<file path="src/rtl/lane_accumulator.sv">
// Lane accumulator: issues LANES operands to an external pipelined kernel and sums half-operands
// plus kernel results. Define LANE_ACC_SAT_EN for a clamping accumulator with a sticky flag.
module lane_accumulator #(
  parameter int unsigned Lanes       = 2,
  parameter int unsigned DataWidth   = 22,
  parameter int unsigned AccWidth    = 32,
  parameter int unsigned MaxInflight = 16,
  parameter int unsigned NWidth      = 2
) (
  input  logic                       clk_i,
  input  logic                       rst_i,
  input  logic                       clk_en_i,
  input  logic                       start_i,
  input  logic [NWidth-1:0]          n_i,
  input  logic [Lanes*DataWidth-1:0] x_in_i,
  output logic [AccWidth-1:0]        result_o,
  output logic                       done_o,
  output logic                       saturated_o,
  output logic                       kernel_in_valid_o,
  input  logic                       kernel_in_ready_i,
  output logic [DataWidth-1:0]       kernel_in_data_o,
  input  logic                       kernel_out_valid_i,
  input  logic [DataWidth-1:0]       kernel_out_data_i
);

  localparam int unsigned CntW  = $clog2(MaxInflight + 1);
  localparam int unsigned LaneW = (Lanes > 1) ? $clog2(Lanes) : 1;

  localparam logic [NWidth-1:0] CmdClear = NWidth'(0);
  localparam logic [NWidth-1:0] CmdGo    = NWidth'(1);
  localparam logic [NWidth-1:0] CmdRead  = NWidth'(2);
  localparam logic [NWidth-1:0] CmdPeek  = NWidth'(3);

  typedef enum logic [1:0] {StIdle, StIssue, StDrain, StDone} state_e;

  state_e                     state_q, state_d;
  logic [Lanes*DataWidth-1:0] x_q, x_d;
  logic [LaneW-1:0]           lane_q, lane_d;
  logic [NWidth-1:0]          cmd_q, cmd_d;
  logic [CntW-1:0]            inflight_q, inflight_d;
  logic signed [AccWidth-1:0] acc_q, acc_d, acc_res;
  logic [AccWidth-1:0]        result_q, result_d;

  logic                        accept, issue, last_lane, drained;
  logic signed [DataWidth-1:0] lane_op, half_term, kout;

  assign accept    = (state_q == StIdle) && start_i && clk_en_i;
  assign issue     = (state_q == StIssue) && kernel_in_ready_i &&
                     (inflight_q < CntW'(MaxInflight));
  assign last_lane = (lane_q == LaneW'(Lanes - 1));
  assign drained   = (state_q == StDrain) && (inflight_q == '0);
  assign lane_op   = x_q[int'(lane_q)*DataWidth +: DataWidth];
  assign half_term = lane_op >>> 1;
  assign kout      = kernel_out_data_i;

`ifdef LANE_ACC_SAT_EN
  localparam int unsigned SumW = AccWidth + 2;
  localparam logic signed [SumW-1:0] AccMax = SumW'({1'b0, {(AccWidth-1){1'b1}}});
  localparam logic signed [SumW-1:0] AccMin = SumW'(signed'({1'b1, {(AccWidth-1){1'b0}}}));

  logic signed [SumW-1:0] sum;
  logic                   ovf, sat_q, sat_d;

  always_comb begin
    sum = SumW'(acc_q);
    if (issue)              sum = sum + SumW'(half_term);
    if (kernel_out_valid_i) sum = sum + SumW'(kout);
    ovf     = 1'b0;
    acc_res = sum[AccWidth-1:0];
    if (sum > AccMax) begin
      acc_res = AccMax[AccWidth-1:0];
      ovf     = 1'b1;
    end else if (sum < AccMin) begin
      acc_res = AccMin[AccWidth-1:0];
      ovf     = 1'b1;
    end
    sat_d = sat_q | ovf;
    if (drained && (cmd_q == CmdRead || cmd_q == CmdClear)) sat_d = 1'b0;
  end

  always_ff @(posedge clk_i) begin
    if (rst_i) sat_q <= 1'b0;
    else       sat_q <= sat_d;
  end

  assign saturated_o = sat_q;
`else
  // Wrapping at AccWidth gives the same bits as summing wider and truncating.
  always_comb begin
    acc_res = acc_q;
    if (issue)              acc_res = acc_res + AccWidth'(half_term);
    if (kernel_out_valid_i) acc_res = acc_res + AccWidth'(kout);
  end

  assign saturated_o = 1'b0;
`endif

  // State and datapath registers
  always_ff @(posedge clk_i) begin
    if (rst_i) begin
      state_q    <= StIdle;
      x_q        <= '0;
      lane_q     <= '0;
      cmd_q      <= CmdClear;
      inflight_q <= '0;
      acc_q      <= '0;
      result_q   <= '0;
    end else begin
      state_q    <= state_d;
      x_q        <= x_d;
      lane_q     <= lane_d;
      cmd_q      <= cmd_d;
      inflight_q <= inflight_d;
      acc_q      <= acc_d;
      result_q   <= result_d;
    end
  end

  // Next-state logic
  always_comb begin
    state_d = state_q;
    unique case (state_q)
      StIdle:  if (accept) state_d = (n_i == CmdGo) ? StIssue : StDrain;
      StIssue: if (issue && last_lane) state_d = StDone;
      StDrain: if (inflight_q == '0) state_d = StDone;
      StDone:  state_d = StIdle;
      default: state_d = StIdle;
    endcase
  end

  // Datapath next-state
  always_comb begin
    x_d        = x_q;
    lane_d     = lane_q;
    cmd_d      = cmd_q;
    inflight_d = inflight_q;
    acc_d      = acc_res;
    result_d   = result_q;

    if (accept) begin
      cmd_d  = n_i;
      lane_d = '0;
      if (n_i == CmdGo) x_d = x_in_i;
    end

    if (issue) lane_d = last_lane ? '0 : lane_q + LaneW'(1);

    // A return with nothing outstanding is a kernel error; the count stays at zero.
    case ({issue, kernel_out_valid_i})
      2'b10:   inflight_d = inflight_q + CntW'(1);
      2'b01:   if (inflight_q != '0) inflight_d = inflight_q - CntW'(1);
      default: inflight_d = inflight_q;
    endcase

    if (issue && last_lane) result_d = '0;

    if (drained) begin
      if (cmd_q == CmdRead || cmd_q == CmdPeek) result_d = acc_q;
      else                                      result_d = '0;
      if (cmd_q == CmdRead || cmd_q == CmdClear) acc_d = '0;
    end
  end

  // Outputs
  always_comb begin
    done_o            = (state_q == StDone);
    kernel_in_valid_o = issue;
    kernel_in_data_o  = issue ? lane_op : '0;
    result_o          = result_q;
  end

endmodule

</file>
<file path="config.mk">
export PLATFORM = asap7
export DESIGN_NAME = lane_accumulator
export DESIGN_NICKNAME = d
export VERILOG_FILES = /design/src/rtl/lane_accumulator.sv
export SDC_FILE = /design/constraint.sdc
export NUM_CORES = 1
export LEC_CHECK = 0
export BUFFER_PORTS_ARGS = -buffer_cell BUFx2_ASAP7_75t_R
export CORE_MARGIN = 1.2
export CORE_UTILIZATION = 55
export CORNER = BC
export DETAILED_ROUTE_END_ITERATION = 7
export PLACE_DENSITY = 0.9
export SETUP_SLACK_MARGIN = 50.0
export SYNTH_ARGS = -nofsm -noshare
export SYNTH_HDL_FRONTEND = slang
export SYNTH_SLANG_ARGS = --single-unit
</file>
<file path="constraint.sdc">
# times in ps, capacitances in fF
create_clock -name clk_i -period 500 [get_ports clk_i]
set_input_delay 50 -clock clk_i [delete_from_list [all_inputs] [get_ports clk_i]]
set_output_delay 50 -clock clk_i [all_outputs]
set_load 10 [all_outputs]
</file>
==> results of run 1 <==
registers in the layout, indices dropped and copies added (netlist names):
signal,count
cmd_q,2
x_q,44
state_q,2
result_o,32
acc_q,32
lane_q,1
inflight_q,5
how the worst min path moves through the flow:
stage | from | endpoint | slack, ps | cells past startpoint
floorplan | rst_i | state_q[1]$_SDFFE_PP0P_ | 46 | 1
global placement | result_o[26]$_SDFFE_PP0P_ | result_o[26]$_SDFFE_PP0P_ | 48 | 2
detailed placement | result_o[2]$_SDFFE_PP0P_ | result_o[2]$_SDFFE_PP0P_ | 48 | 2
CTS | x_in_i[15] | x_q[15]$_SDFFE_PP0P_ | 3 | 2
global route | x_in_i[20] | x_q[20]$_SDFFE_PP0P_ | 2 | 2
finish | x_in_i[15] | x_q[15]$_SDFFE_PP0P_ | 5 | 2
metal layers:
metal,GRT usage (%),vias to the layer above,part of all wire (%)
M7,0.0136,-,0
M3,24.7,1365,48
M1,-,5614,-
M6,0.136,2,0.27
M2,29.9,7887,35
M5,2.40,7,2.7
M4,3.61,144,15
worst max-delay path: stages, from the launching register on:
cell	delay (ps)
DFFHQNx2	52
BUFx5	36
AND2x2	29
AO21x2	25
XOR2x2	34
AND5x1	34
AND3x1	21
AND3x1	30
AOI211x1	11
OR5x1	39
OR3x1	25
OA21x2	18
AO21x1	16
OA211x2	32
OAI21x1	14
XNOR2x2	24
AND4x1	22
OR2x2	14
power by group through the flow:
| stage | clock, W | sequential (W) | combinational (W) |
|---|---|---|---|
| global placement | 0 | 0.000486 | 0.000846 |
| detailed placement | 0 | 0.000486 | 0.000862 |
| global route | 0.000525 | 0.000479 | 0.000918 |
| finish | 0.000511 | 0.000478 | 0.000888 |
| CTS | 0.000513 | 0.000476 | 0.000874 |
| floorplan | 0 | 0.000453 | 0.000779 |
cell families (layout without fill, tap and decap cells):
| family | count (synthesis) | count (layout) |
|---|---|---|
| and+or+nand+nor | 556 | 556 |
| AOI/OAI and AO/OA | 461 | 461 |
| buffers and inverters | 222 | 391 |
| DFF | 118 | 118 |
| xor gates and xnor gates | 85 | 85 |
| adders and majority gates | 43 | 43 |
| other | 1 | 1 |
what timing repair did:
| item | in CTS | in global routing |
|---|---|---|
| hold buffers | 1 | 0 |
| gates resized for setup | 14 | 1 |
| endpoints found under the setup margin | 20 | 20 |
| pin swaps | 36 | 7 |
| endpoints found under the hold margin | 1 | 0 |
| setup buffers | 11 | 6 |
layout by cell type (no fill, tap or decap), drive strengths merged:
cell / n
BUF: 262
AND2: 145
INV: 127
NAND2: 122
DFFHQN: 118
AO21: 90
OA211: 85
XNOR2: 73
OA21: 62
AND3: 59
OR3: 54
AOI21: 42
NOR2: 39
MAJ: 37
AND4: 35
OAI21: 34
OAI22: 34
OR2: 31
OR4: 30
AO211: 27
AOI211: 22
AO31: 14
NAND3: 13
OR5: 12
XOR2: 12
AO221: 12
OA31: 9
NOR3: 9
AO22: 8
AND5: 7
FA: 6
AO32: 5
OA22: 5
AOI22: 5
AOI221: 4
OA33: 2
CKINVDC: 2
OA221: 1
TIELO: 1
cell type report:
| type | instances | area (sq um) | share of cell area, % |
|---|---|---|---|
| timing repair buffer | 237 | 19.6 | 9.69 |
| tie | 1 | 0.0437 | 0.0217 |
| tap | 132 | 3.85 | 1.91 |
| sequential | 118 | 34.4 | 17.0 |
| clock buffer | 25 | 5.57 | 2.76 |
| inverter | 122 | 5.41 | 2.68 |
| multi-input combinational | 1145 | 132 | 65.3 |
| clock inverter | 7 | 1.17 | 0.578 |
stage by stage:
stage               std cells  power (W)  setup WS [ps]
CTS                      1781    0.00186           4.28
detailed placement       1737    0.00135          -12.6
finish                   1787    0.00188          -2.26
global placement         1736    0.00133         0.0583
global route             1787    0.00192          -12.6
floorplan                1486    0.00123          -58.0
==> results.ini, run 1 <==
[yosys]
yosysTopAreaCell=DFFHQNx1
synth_common_cells=140 x AND2x2, 120 x INVx1, 120 x NAND2x1
ys_warn_count=1
synthSimpleGateAreaFrac_pct=29.1
ys_ff_latch=118
synth_top_area_share_pct=19.2
ys.flop_type=DFFHQNx1
synth_area_sq_um=180
synth-async-reset-ratio_pct=0
synth_fa_ha_area_share_pct=3.39
synthXorXnorAreaFrac_pct=7.65
synthCells=1486
synth_most_common_cell=AND2x2
seq_area_frac_synth_pct=19.2
synth_nets=1566
synth_compound_area_share_pct=33.2
synth_comb_area_leader=compound AO/OA/AOI/OAI gates
ys_types=51
yosys-top-cells-area=DFFHQNx1 19%, AND2x2 6.8%, XNOR2x2 5.9%, NAND2x1 5.8%, OA211x2 5.5%
avgSynthCellArea_sq_um=0.121

[routing]
drtPass1Iterations=4
via_count=15000
m4_length_microns=639
m3_length_microns=2080
wl_m2_microns=1510
drtIter0Drc=422
route.detailed.drc=0
routed_wl_microns=4360
routedWlPerCell_microns=2.44
vias_per_cell=8.40
detail-route-antenna-nets=0

[sta]
fin_crit_ps=502
grt_setup_unrepaired=yes
report.final.slew_viol_count=0
tightest_slew_ps=129
fin_crit_sh_pct=100
setup_ws_ps=-2.26
max_freq_mhz=1990
relSlewSlack_pct=59.8
hold_ws_ps=4.71
setup_viol=2
fin_worst_skew_ps=5.61
hold_viol=0
tns_ps=-4.18

[worst_setup_path]
cp.arrival_ps=557
required_ps=555
path_class=register to register
rr_worst_depth=17
endpoint=acc_q[26]$_SDFF_PP0_
cp_max_fo=39
r2r_end=acc_q[26]$_SDFF_PP0_
rrSetupSlack_ps=-2
r2r_start=lane_q$_SDFFE_PP0P_
start_kind=register
cp-end-kind=register
critPathLaunch=lane_q$_SDFFE_PP0P_

[power]
power.static_leakage_nw=145
power.internal_w=0.00119
power.switching_w=0.000692
p_comb_share_pct=47.3
switching_share_pct=36.8
peakVddDrop_mv=3.94
clkPwrFrac_pct=27.2
p_seq_share_pct=25.5
pwr_density_cell_nw_per_um2=9300

[cells_and_area]
final_layout_size_suffix_gt1_share_pct=47.7
fin_nets=1722
antenna_cells=0
final_core_util_pct=63.0
stdcell_area_sq_um=202
fillers=1397
syn2layout_area_growth_pct=12.4

[global_routing]
grt_start_max_net_pins=61
overflow=0
grt_pass1_vias=13400
grt_pass1_wl_microns=6790
grt_use_total_pct=12.5

[floorplan]
die_w_microns=20.5
die-height_microns=20.5
ios=131
design.core.area_sq_um=320
start_util_pct=56.1
rows=66
die_area_sq_um=419

[cts]
clock_path_buffers=2
clock-sinks=118
cts_made_buffers=17
clock_latency_ps=65
cts_tree=done
htree_levels=4
clockRootBuffer=BUFx4
cts.clk_slew.worst_paths_ps=13

[placement]
gp_congestion=0.595
dpl.hpwl_microns=3340
port_buffers=129
placed_area_sq_um=193

[worst_hold_path]
hp-class=input port to register

[flow_run]
timing.max_cap.violations=0

[run_status]
violations=negative setup slack
status=finished, violations left

Note: power is estimated with default switching activity, not from simulation.
==> run 2, diff against run 1 <==
--- a/config.mk
+++ b/config.mk
@@ -5,12 +5,14 @@
 export SDC_FILE = /design/constraint.sdc
 export NUM_CORES = 1
 export LEC_CHECK = 0
+export ABC_AREA = 1
 export BUFFER_PORTS_ARGS = -buffer_cell BUFx2_ASAP7_75t_R
 export CORE_MARGIN = 1.2
-export CORE_UTILIZATION = 55
+export CORE_UTILIZATION = 60
 export CORNER = BC
+export CTS_CLUSTER_DIAMETER = 15
 export DETAILED_ROUTE_END_ITERATION = 7
-export PLACE_DENSITY = 0.9
+export PLACE_DENSITY = 0.93
 export SETUP_SLACK_MARGIN = 50.0
 export SYNTH_ARGS = -nofsm -noshare
 export SYNTH_HDL_FRONTEND = slang
==> constraint.sdc (replaced) <==
# times in ps, capacitances in fF
create_clock -name clk_i -period 580 [get_ports clk_i]
set_input_delay 58 -clock clk_i [delete_from_list [all_inputs] [get_ports clk_i]]
set_output_delay 58 -clock clk_i [all_outputs]
set_load 10 [all_outputs]
==> run 2 against run 1 <==
Effect of this change: the run now ends clean; non-clock buffer count decreased by 99; critical path type unchanged; utilization increased by 3.6 points; clock-buffer cell count down 1; die area shrank 3.7%; critical path depth is 4 higher.
==> results.ini, run 2 <==
[sta]
hold_viol=0  ; unchanged
grt_setup_unrepaired=no
setup_viol=0  ; -2
hold_ws_ps=12.7  ; +7.95 ps
tns_ps=0  ; +4.18 ps
max_freq_mhz=2000  ; +0.50%
relSlewSlack_pct=39.7  ; -20 points
fin_worst_skew_ps=4.21  ; -1.40 ps
fin_crit_sh_pct=86.2  ; -14 points
fin_crit_ps=500  ; -2.51 ps
tightest_slew_ps=193  ; +64.2 ps
report.final.slew_viol_count=0  ; unchanged

[global_routing]
overflow=0  ; unchanged
grt_start_max_net_pins=62  ; +1.6%
grt_use_total_pct=12.8  ; +0.32 points
grt_pass1_vias=14100  ; +5.3%
grt_pass1_wl_microns=6810  ; +0.29%

[yosys]
synthCells=1724  ; +16%
synth_area_sq_um=188  ; +4.6%
seq_area_frac_synth_pct=18.3  ; -0.83 points
synth_top_area_share_pct=18.3  ; -0.83 points
ys_warn_count=1  ; unchanged
ys.flop_type=DFFHQNx1
ys_types=39  ; -24%
avgSynthCellArea_sq_um=0.109  ; -9.9%
synth_nets=1804  ; +15%
yosysTopAreaCell=DFFHQNx1
synth_common_cells=291 x INVx1, 239 x NAND2x1, 208 x NOR2x1
synth-async-reset-ratio_pct=0  ; unchanged
synth_most_common_cell=INVx1
ys_ff_latch=118  ; unchanged
yosys-top-cells-area=DFFHQNx1 18%, AOI21x1 11%, NAND2x1 11%, NOR2x1 9.7%, OAI21x1 9.2%

[flow_run]
timing.max_cap.violations=0  ; unchanged

[worst_setup_path]
rrSetupSlack_ps=80  ; +83 ps
cp.arrival_ps=555  ; -2 ps
cp_max_fo=37  ; -5.1%
path_class=register to register
start_kind=register
required_ps=635  ; +80 ps
cp-end-kind=register

[cells_and_area]
largest_reg_flops=44  ; unchanged
largest-register=x_q
syn2layout_area_growth_pct=7.85
final_layout_size_suffix_gt1_share_pct=25.5  ; -22 points
layout_common_cells=291 x INVx1, 238 x NAND2x1, 208 x NOR2x1
fillers=1378  ; -1.4%
finalNonFillerCells=1961  ; +9.7%
multi_input_area_sq_um=134  ; +1.3%
antenna_cells=0  ; unchanged
final_common_cell=INVx1
register_area_sq_um=34.4  ; unchanged
fin_nets=1900  ; +10%
final_core_util_pct=66.6  ; +3.6 points

[cts]
htree_levels=4  ; unchanged
cts.clk_slew.worst_paths_ps=12  ; about the same
cts_tree=done
cts_made_buffers=17  ; unchanged
clock-sinks=118  ; unchanged
clockRootBuffer=BUFx4
cts_setup_buffers=0  ; -11
postCtsHoldBufs=0  ; -1
clock_path_buffers=2  ; unchanged
clock_latency_ps=65  ; about the same
cts_resized=0  ; -14

[run_status]
status=finished clean

[floorplan]
design.core.area_sq_um=304  ; -5.1%
ios=131  ; unchanged
start_util_pct=61.7  ; +5.7 points
die-height_microns=20.1  ; -1.9%
rows=64  ; -3.0%
die_w_microns=20.1  ; -1.9%
die_area_sq_um=404  ; -3.7%

[routing]
routedWlPerCell_microns=2.18  ; -11%
drtPass1Iterations=4  ; unchanged
route.detailed.drc=0  ; unchanged
via_count=14600  ; -2.6%
drtIter0Drc=251  ; -41%
detail-route-antenna-nets=0  ; unchanged
vias_per_cell=7.46  ; -11%
routed_wl_microns=4280  ; -1.9%

[placement]
port_buffers=129  ; unchanged
gp_congestion=0.606  ; +1.9%
dpl.hpwl_microns=3470  ; +3.7%
dp_cells=1929  ; +11%

[worst_hold_path]
hp-class=input port to register

[power]
pwr_density_cell_nw_per_um2=11400  ; +22%
power.static_leakage_nw=132  ; -9.0%
peakVddDrop_mv=3.67  ; -6.7%

-- run 2: metrics by stage --
step           setup slack [ps]  total power (W)  cell area [sq um]
6_report                   80.2          0.00230                203
5_1_grt                    58.3          0.00236                203
4_1_cts                    84.3          0.00228                203
3_5_place_dp               81.1          0.00185                196
3_3_place_gp               89.4          0.00183                196
2_1_floorplan              58.1          0.00173                188
-- run 2: kinds of logic after synthesis --
family	count (synthesis)	share of synthesized area (%)
adder cells (fa/ha/maj)	8	0.792
XOR/XNOR	59	5.09
other	1	0.0233
AND/OR/NAND/NOR	649	33.9
AO/OA/AOI/OAI	522	31.4
buffers and inverters	367	10.5
flip-flops	118	18.3
-- run 2: path summary, 6_finish.rpt --
check | startpoint | endpoint | depth (start not counted)
setup / recovery | lane_q$_SDFFE_PP0P_ | acc_q[26]$_SDFF_PP0_ | 21
hold / removal | n_i[1] | cmd_q[1]$_SDFFE_PP0P_ | 2
setup reg to reg | lane_q$_SDFFE_PP0P_ | acc_q[26]$_SDFF_PP0_ | 21
hold reg to reg | cmd_q[0]$_SDFFE_PP0P_ | cmd_q[0]$_SDFFE_PP0P_ | 1
-- run 2: critical path, stage by stage, from the launching register on --
cell and delay [ps]:
DFFHQNx2 75, INVx8 31, NAND2x1 31, NAND2x1 9, INVx1 13, FAx1 29
AND3x1 20, AO21x1 20, FAx1 22, FAx1 33, INVx1 15, FAx1 28
MAJx2 23, OAI21x1 10, AOI21x1 18, OAI21x1 13, AOI21x1 21, NOR3x2 17
NOR2x2 14, OAI21x1 11, OR2x2 19, AOI21x1 8
-- run 2: power by group --
| group | total [W] | internal [W] | switching, W |
|---|---|---|---|
| Combinational | 0.00141 | 0.000516 | 0.000893 |
| Clock | 0.000437 | 0.000279 | 0.000158 |
| Sequential | 0.000454 | 0.000387 | 0.0000663 |
| Total | 0.00230 | 0.00118 | 0.00112 |
-- run 2: layout make-up --
type / instances / share of cell area, %
clock inverter: 8 / 0.598
timing repair buffer: 138 / 5.09
clock buffer: 24 / 2.69
tap: 128 / 1.84
inverter: 306 / 6.76
sequential: 118 / 17.0
tie: 1 / 0.0216
multi-input combinational: 1238 / 66.0
-- run 2: per-layer routing --
layer	vias to the layer above	wire length (microns)	GRT usage [%]	part of all wire (%)
M7	-	0	0	0
M2	7792	1280	24.9	30
M5	0	205	4.49	4.8
M6	0	0	0	0
M4	165	449	2.95	10
M1	5699	-	-	-
M3	973	2340	29.4	55
==> run 3, diff against run 2 <==
--- a/config.mk
+++ b/config.mk
@@ -12,6 +12,7 @@
 export CORNER = BC
 export CTS_CLUSTER_DIAMETER = 15
 export DETAILED_ROUTE_END_ITERATION = 7
+export GPL_TIMING_DRIVEN = 0
 export PLACE_DENSITY = 0.93
 export SETUP_SLACK_MARGIN = 50.0
 export SYNTH_ARGS = -nofsm -noshare
==> run 3 against run 2 <==
Effect of this change: clock power barely moved; register-to-register slack got worse by 17 ps; wire length rose by 8.5%; utilization rose by 1.6 points; fmax fell by 3.2%; total power rose by 1.8%; critical path type unchanged; highest routed layer unchanged.
==> results.ini, run 3 (synthesis gave the netlist of run 2 again) <==
[run_status]
status=finished clean

[worst_setup_path]
r2r_start=state_q[1]$_SDFFE_PP0P_
path_class=register to register
cp-end-kind=register
cp_max_fo=10  ; -73%
start_kind=register
max_stage_delay_ps=44  ; -31 ps
cp_num_buf_inv=5  ; +2
r2r_end=acc_q[26]$_SDFF_PP0_
rr_worst_depth=23  ; +9.5%
required_ps=632  ; -3 ps
critPathTopFamily=simple AND/OR/NAND/NOR gates
critPathLaunch=state_q[1]$_SDFFE_PP0P_
cp.depth=23  ; +9.5%
rrSetupSlack_ps=64  ; -17 ps
path_cells=INVx1, NOR2x2, AND2x2, BUFx3, BUFx4f, BUFx3, OA21x2, XOR2x2, NAND2x1, FAx1, FAx1, INVx1, FAx1, MAJx2, OAI21x1, AOI21x1, OAI21x1, AOI21x1, NOR3x2, NOR2x2, OAI21x1, OR2x2, AOI21x1
cp.arrival_ps=569  ; +14 ps
slowest_stage=DFFHQNx1
endpoint=acc_q[26]$_SDFF_PP0_

[cts]
cts_made_buffers=17  ; unchanged
clock_latency_ps=65  ; about the same
clockRootBuffer=BUFx4
postCtsHoldBufs=0  ; unchanged
cts_tree=done
clock_path_buffers=2  ; unchanged
clock-sinks=118  ; unchanged
htree_levels=4  ; unchanged
cts.clk_slew.worst_paths_ps=12  ; about the same

[cells_and_area]
largest-register=x_q
largest_reg_flops=44  ; unchanged
final_common_cell=INVx1
final_layout_size_suffix_gt1_share_pct=27.5  ; +2.0 points
multi_input_area_sq_um=134  ; unchanged
fin_nets=1954  ; +2.8%
antenna_cells=0  ; unchanged
syn2layout_area_growth_pct=10.5
register_area_sq_um=34.4  ; about the same
finalNonFillerCells=2014  ; +2.7%
layout_common_cells=291 x INVx1, 239 x NAND2x1, 207 x NOR2x1
fillers=1382  ; +0.29%

[routing]
detail-route-antenna-nets=0  ; unchanged
routedWlPerCell_microns=2.31  ; +5.6%
routed_wl_microns=4640  ; +8.5%
vias_per_cell=7.61  ; +2.0%
via_count=15300  ; +4.7%
wl_m2_microns=1390  ; +8.0%
drtPass1Iterations=4  ; unchanged
m4_length_microns=586  ; +31%
m3_length_microns=2490  ; +6.3%
drtIter0Drc=291  ; +16%
route.detailed.drc=0  ; unchanged

[power]
pwr_density_cell_nw_per_um2=11300  ; -0.63%
clkPwrFrac_pct=18.6  ; -0.4 points
p_comb_share_pct=62.2  ; +0.9 points
peakVddDrop_mv=3.03  ; -18%
power.internal_w=0.00121  ; +2.8%
power.static_leakage_nw=138  ; +5.0%
switching_share_pct=48.1  ; -0.48 points
power.switching_w=0.00113  ; +0.79%
p_seq_share_pct=19.2  ; -0.5 points

[placement]
gp_congestion=0.623  ; +2.8%
dpl.hpwl_microns=3870  ; +12%
dp_cells=1980  ; +2.6%
port_buffers=128  ; -0.78%

[floorplan]
ios=131  ; unchanged
die_w_microns=20.1  ; unchanged
rows=64  ; unchanged
design.core.area_sq_um=304  ; unchanged
start_util_pct=61.7  ; unchanged
die-height_microns=20.1  ; unchanged
die_area_sq_um=404  ; unchanged

[global_routing]
grt_use_total_pct=13.9  ; +1.0 points
grt_start_max_net_pins=17  ; -73%
overflow=0  ; unchanged
grt_pass1_vias=14400  ; +1.9%
grt_pass1_wl_microns=7240  ; +6.3%

[sta]
tns_ps=0  ; unchanged
grt_setup_unrepaired=no
hold_viol=0  ; unchanged
tightest_slew_ps=85.4  ; -108 ps
relSlewSlack_pct=73.3  ; +34 points
fin_worst_skew_ps=4.30  ; +0.0892 ps
setup_viol=0  ; unchanged
report.final.slew_viol_count=0  ; unchanged
hold_ws_ps=10.7  ; -1.92 ps
fin_crit_ps=516  ; +16.6 ps
fin_crit_sh_pct=89.0  ; +2.9 points
max_freq_mhz=1940  ; -3.2%

[flow_run]
timing.max_cap.violations=0  ; unchanged

[worst_hold_path]
hp-class=input port to register

run 3: how the worst min path moves through the flow:
| stage | startpoint | end | slack (ps) | depth (start not counted) |
|---|---|---|---|---|
| 2_1_floorplan | cmd_q[0]$_SDFFE_PP0P_ | cmd_q[0]$_SDFFE_PP0P_ | 34 | 1 |
| 3_3_place_gp | cmd_q[0]$_SDFFE_PP0P_ | cmd_q[0]$_SDFFE_PP0P_ | 35 | 1 |
| 3_5_place_dp | cmd_q[0]$_SDFFE_PP0P_ | cmd_q[0]$_SDFFE_PP0P_ | 36 | 1 |
| 4_1_cts | n_i[1] | cmd_q[1]$_SDFFE_PP0P_ | 11 | 2 |
| 5_1_grt | n_i[1] | cmd_q[1]$_SDFFE_PP0P_ | 9 | 2 |
| 6_report | n_i[1] | cmd_q[1]$_SDFFE_PP0P_ | 11 | 2 |
run 3: power by group through the flow:
stage | sequential (W) | clock, W | combinational, W
2_1_floorplan | 0.000447 | 0 | 0.00129
3_3_place_gp | 0.000458 | 0 | 0.00141
3_5_place_dp | 0.000459 | 0 | 0.00143
4_1_cts | 0.000450 | 0.000434 | 0.00144
5_1_grt | 0.000453 | 0.000443 | 0.00151
6_report | 0.000450 | 0.000435 | 0.00146
run 3: per-layer routing:
metal / GRT usage (%) / up-vias / share of wire [%]
M2: 27.9 / 8232 / 30
M7: 0 / - / 0
M4: 3.91 / 163 / 13
M5: 3.68 / 0 / 3.9
M3: 31.2 / 1121 / 54
M6: 0 / 0 / 0
M1: - / 5806 / -
run 3: cell type report:
cell class	count	share of cell area, %
inverter	306	6.60
sequential	118	16.6
tap	128	1.80
multi-input combinational	1238	64.4
clock buffer	26	2.78
clock inverter	5	0.232
tie	1	0.0211
buffer	61	2.94
timing repair buffer	131	4.62
run 3: stage by stage:
step                instance area, sq um  power (W)  setup WS, ps  util [%]
global route                         208    0.00240          51.2      68.2
floorplan                            188    0.00173          58.1         -
detailed placement                   201    0.00189          18.1      66.0
finish                               208    0.00234          63.7      68.2
global placement                     201    0.00187          23.7      66.0
CTS                                  207    0.00232          59.6      68.1
run 3: repair_timing:
| action | in CTS | in global routing |
|---|---|---|
| pin swaps | 1 | 0 |
| endpoints found under the setup margin | 14 | 11 |
| setup buffers | 1 | 2 |
| gates resized for setup | 3 | 2 |
run 3: worst register-to-register path, stage by stage (launching register included):
cell      delay (ps)
DFFHQNx1          44
INVx1             17
NOR2x2            19
AND2x2            32
BUFx3             26
BUFx4f            27
BUFx3             34
OA21x2            25
XOR2x2            21
NAND2x1           13
FAx1              21
FAx1              26
INVx1             14
FAx1              26
MAJx2             23
OAI21x1           10
AOI21x1           17
OAI21x1           13
AOI21x1           22
NOR3x2            18
NOR2x2            15
OAI21x1           12
OR2x2             19
AOI21x1           10
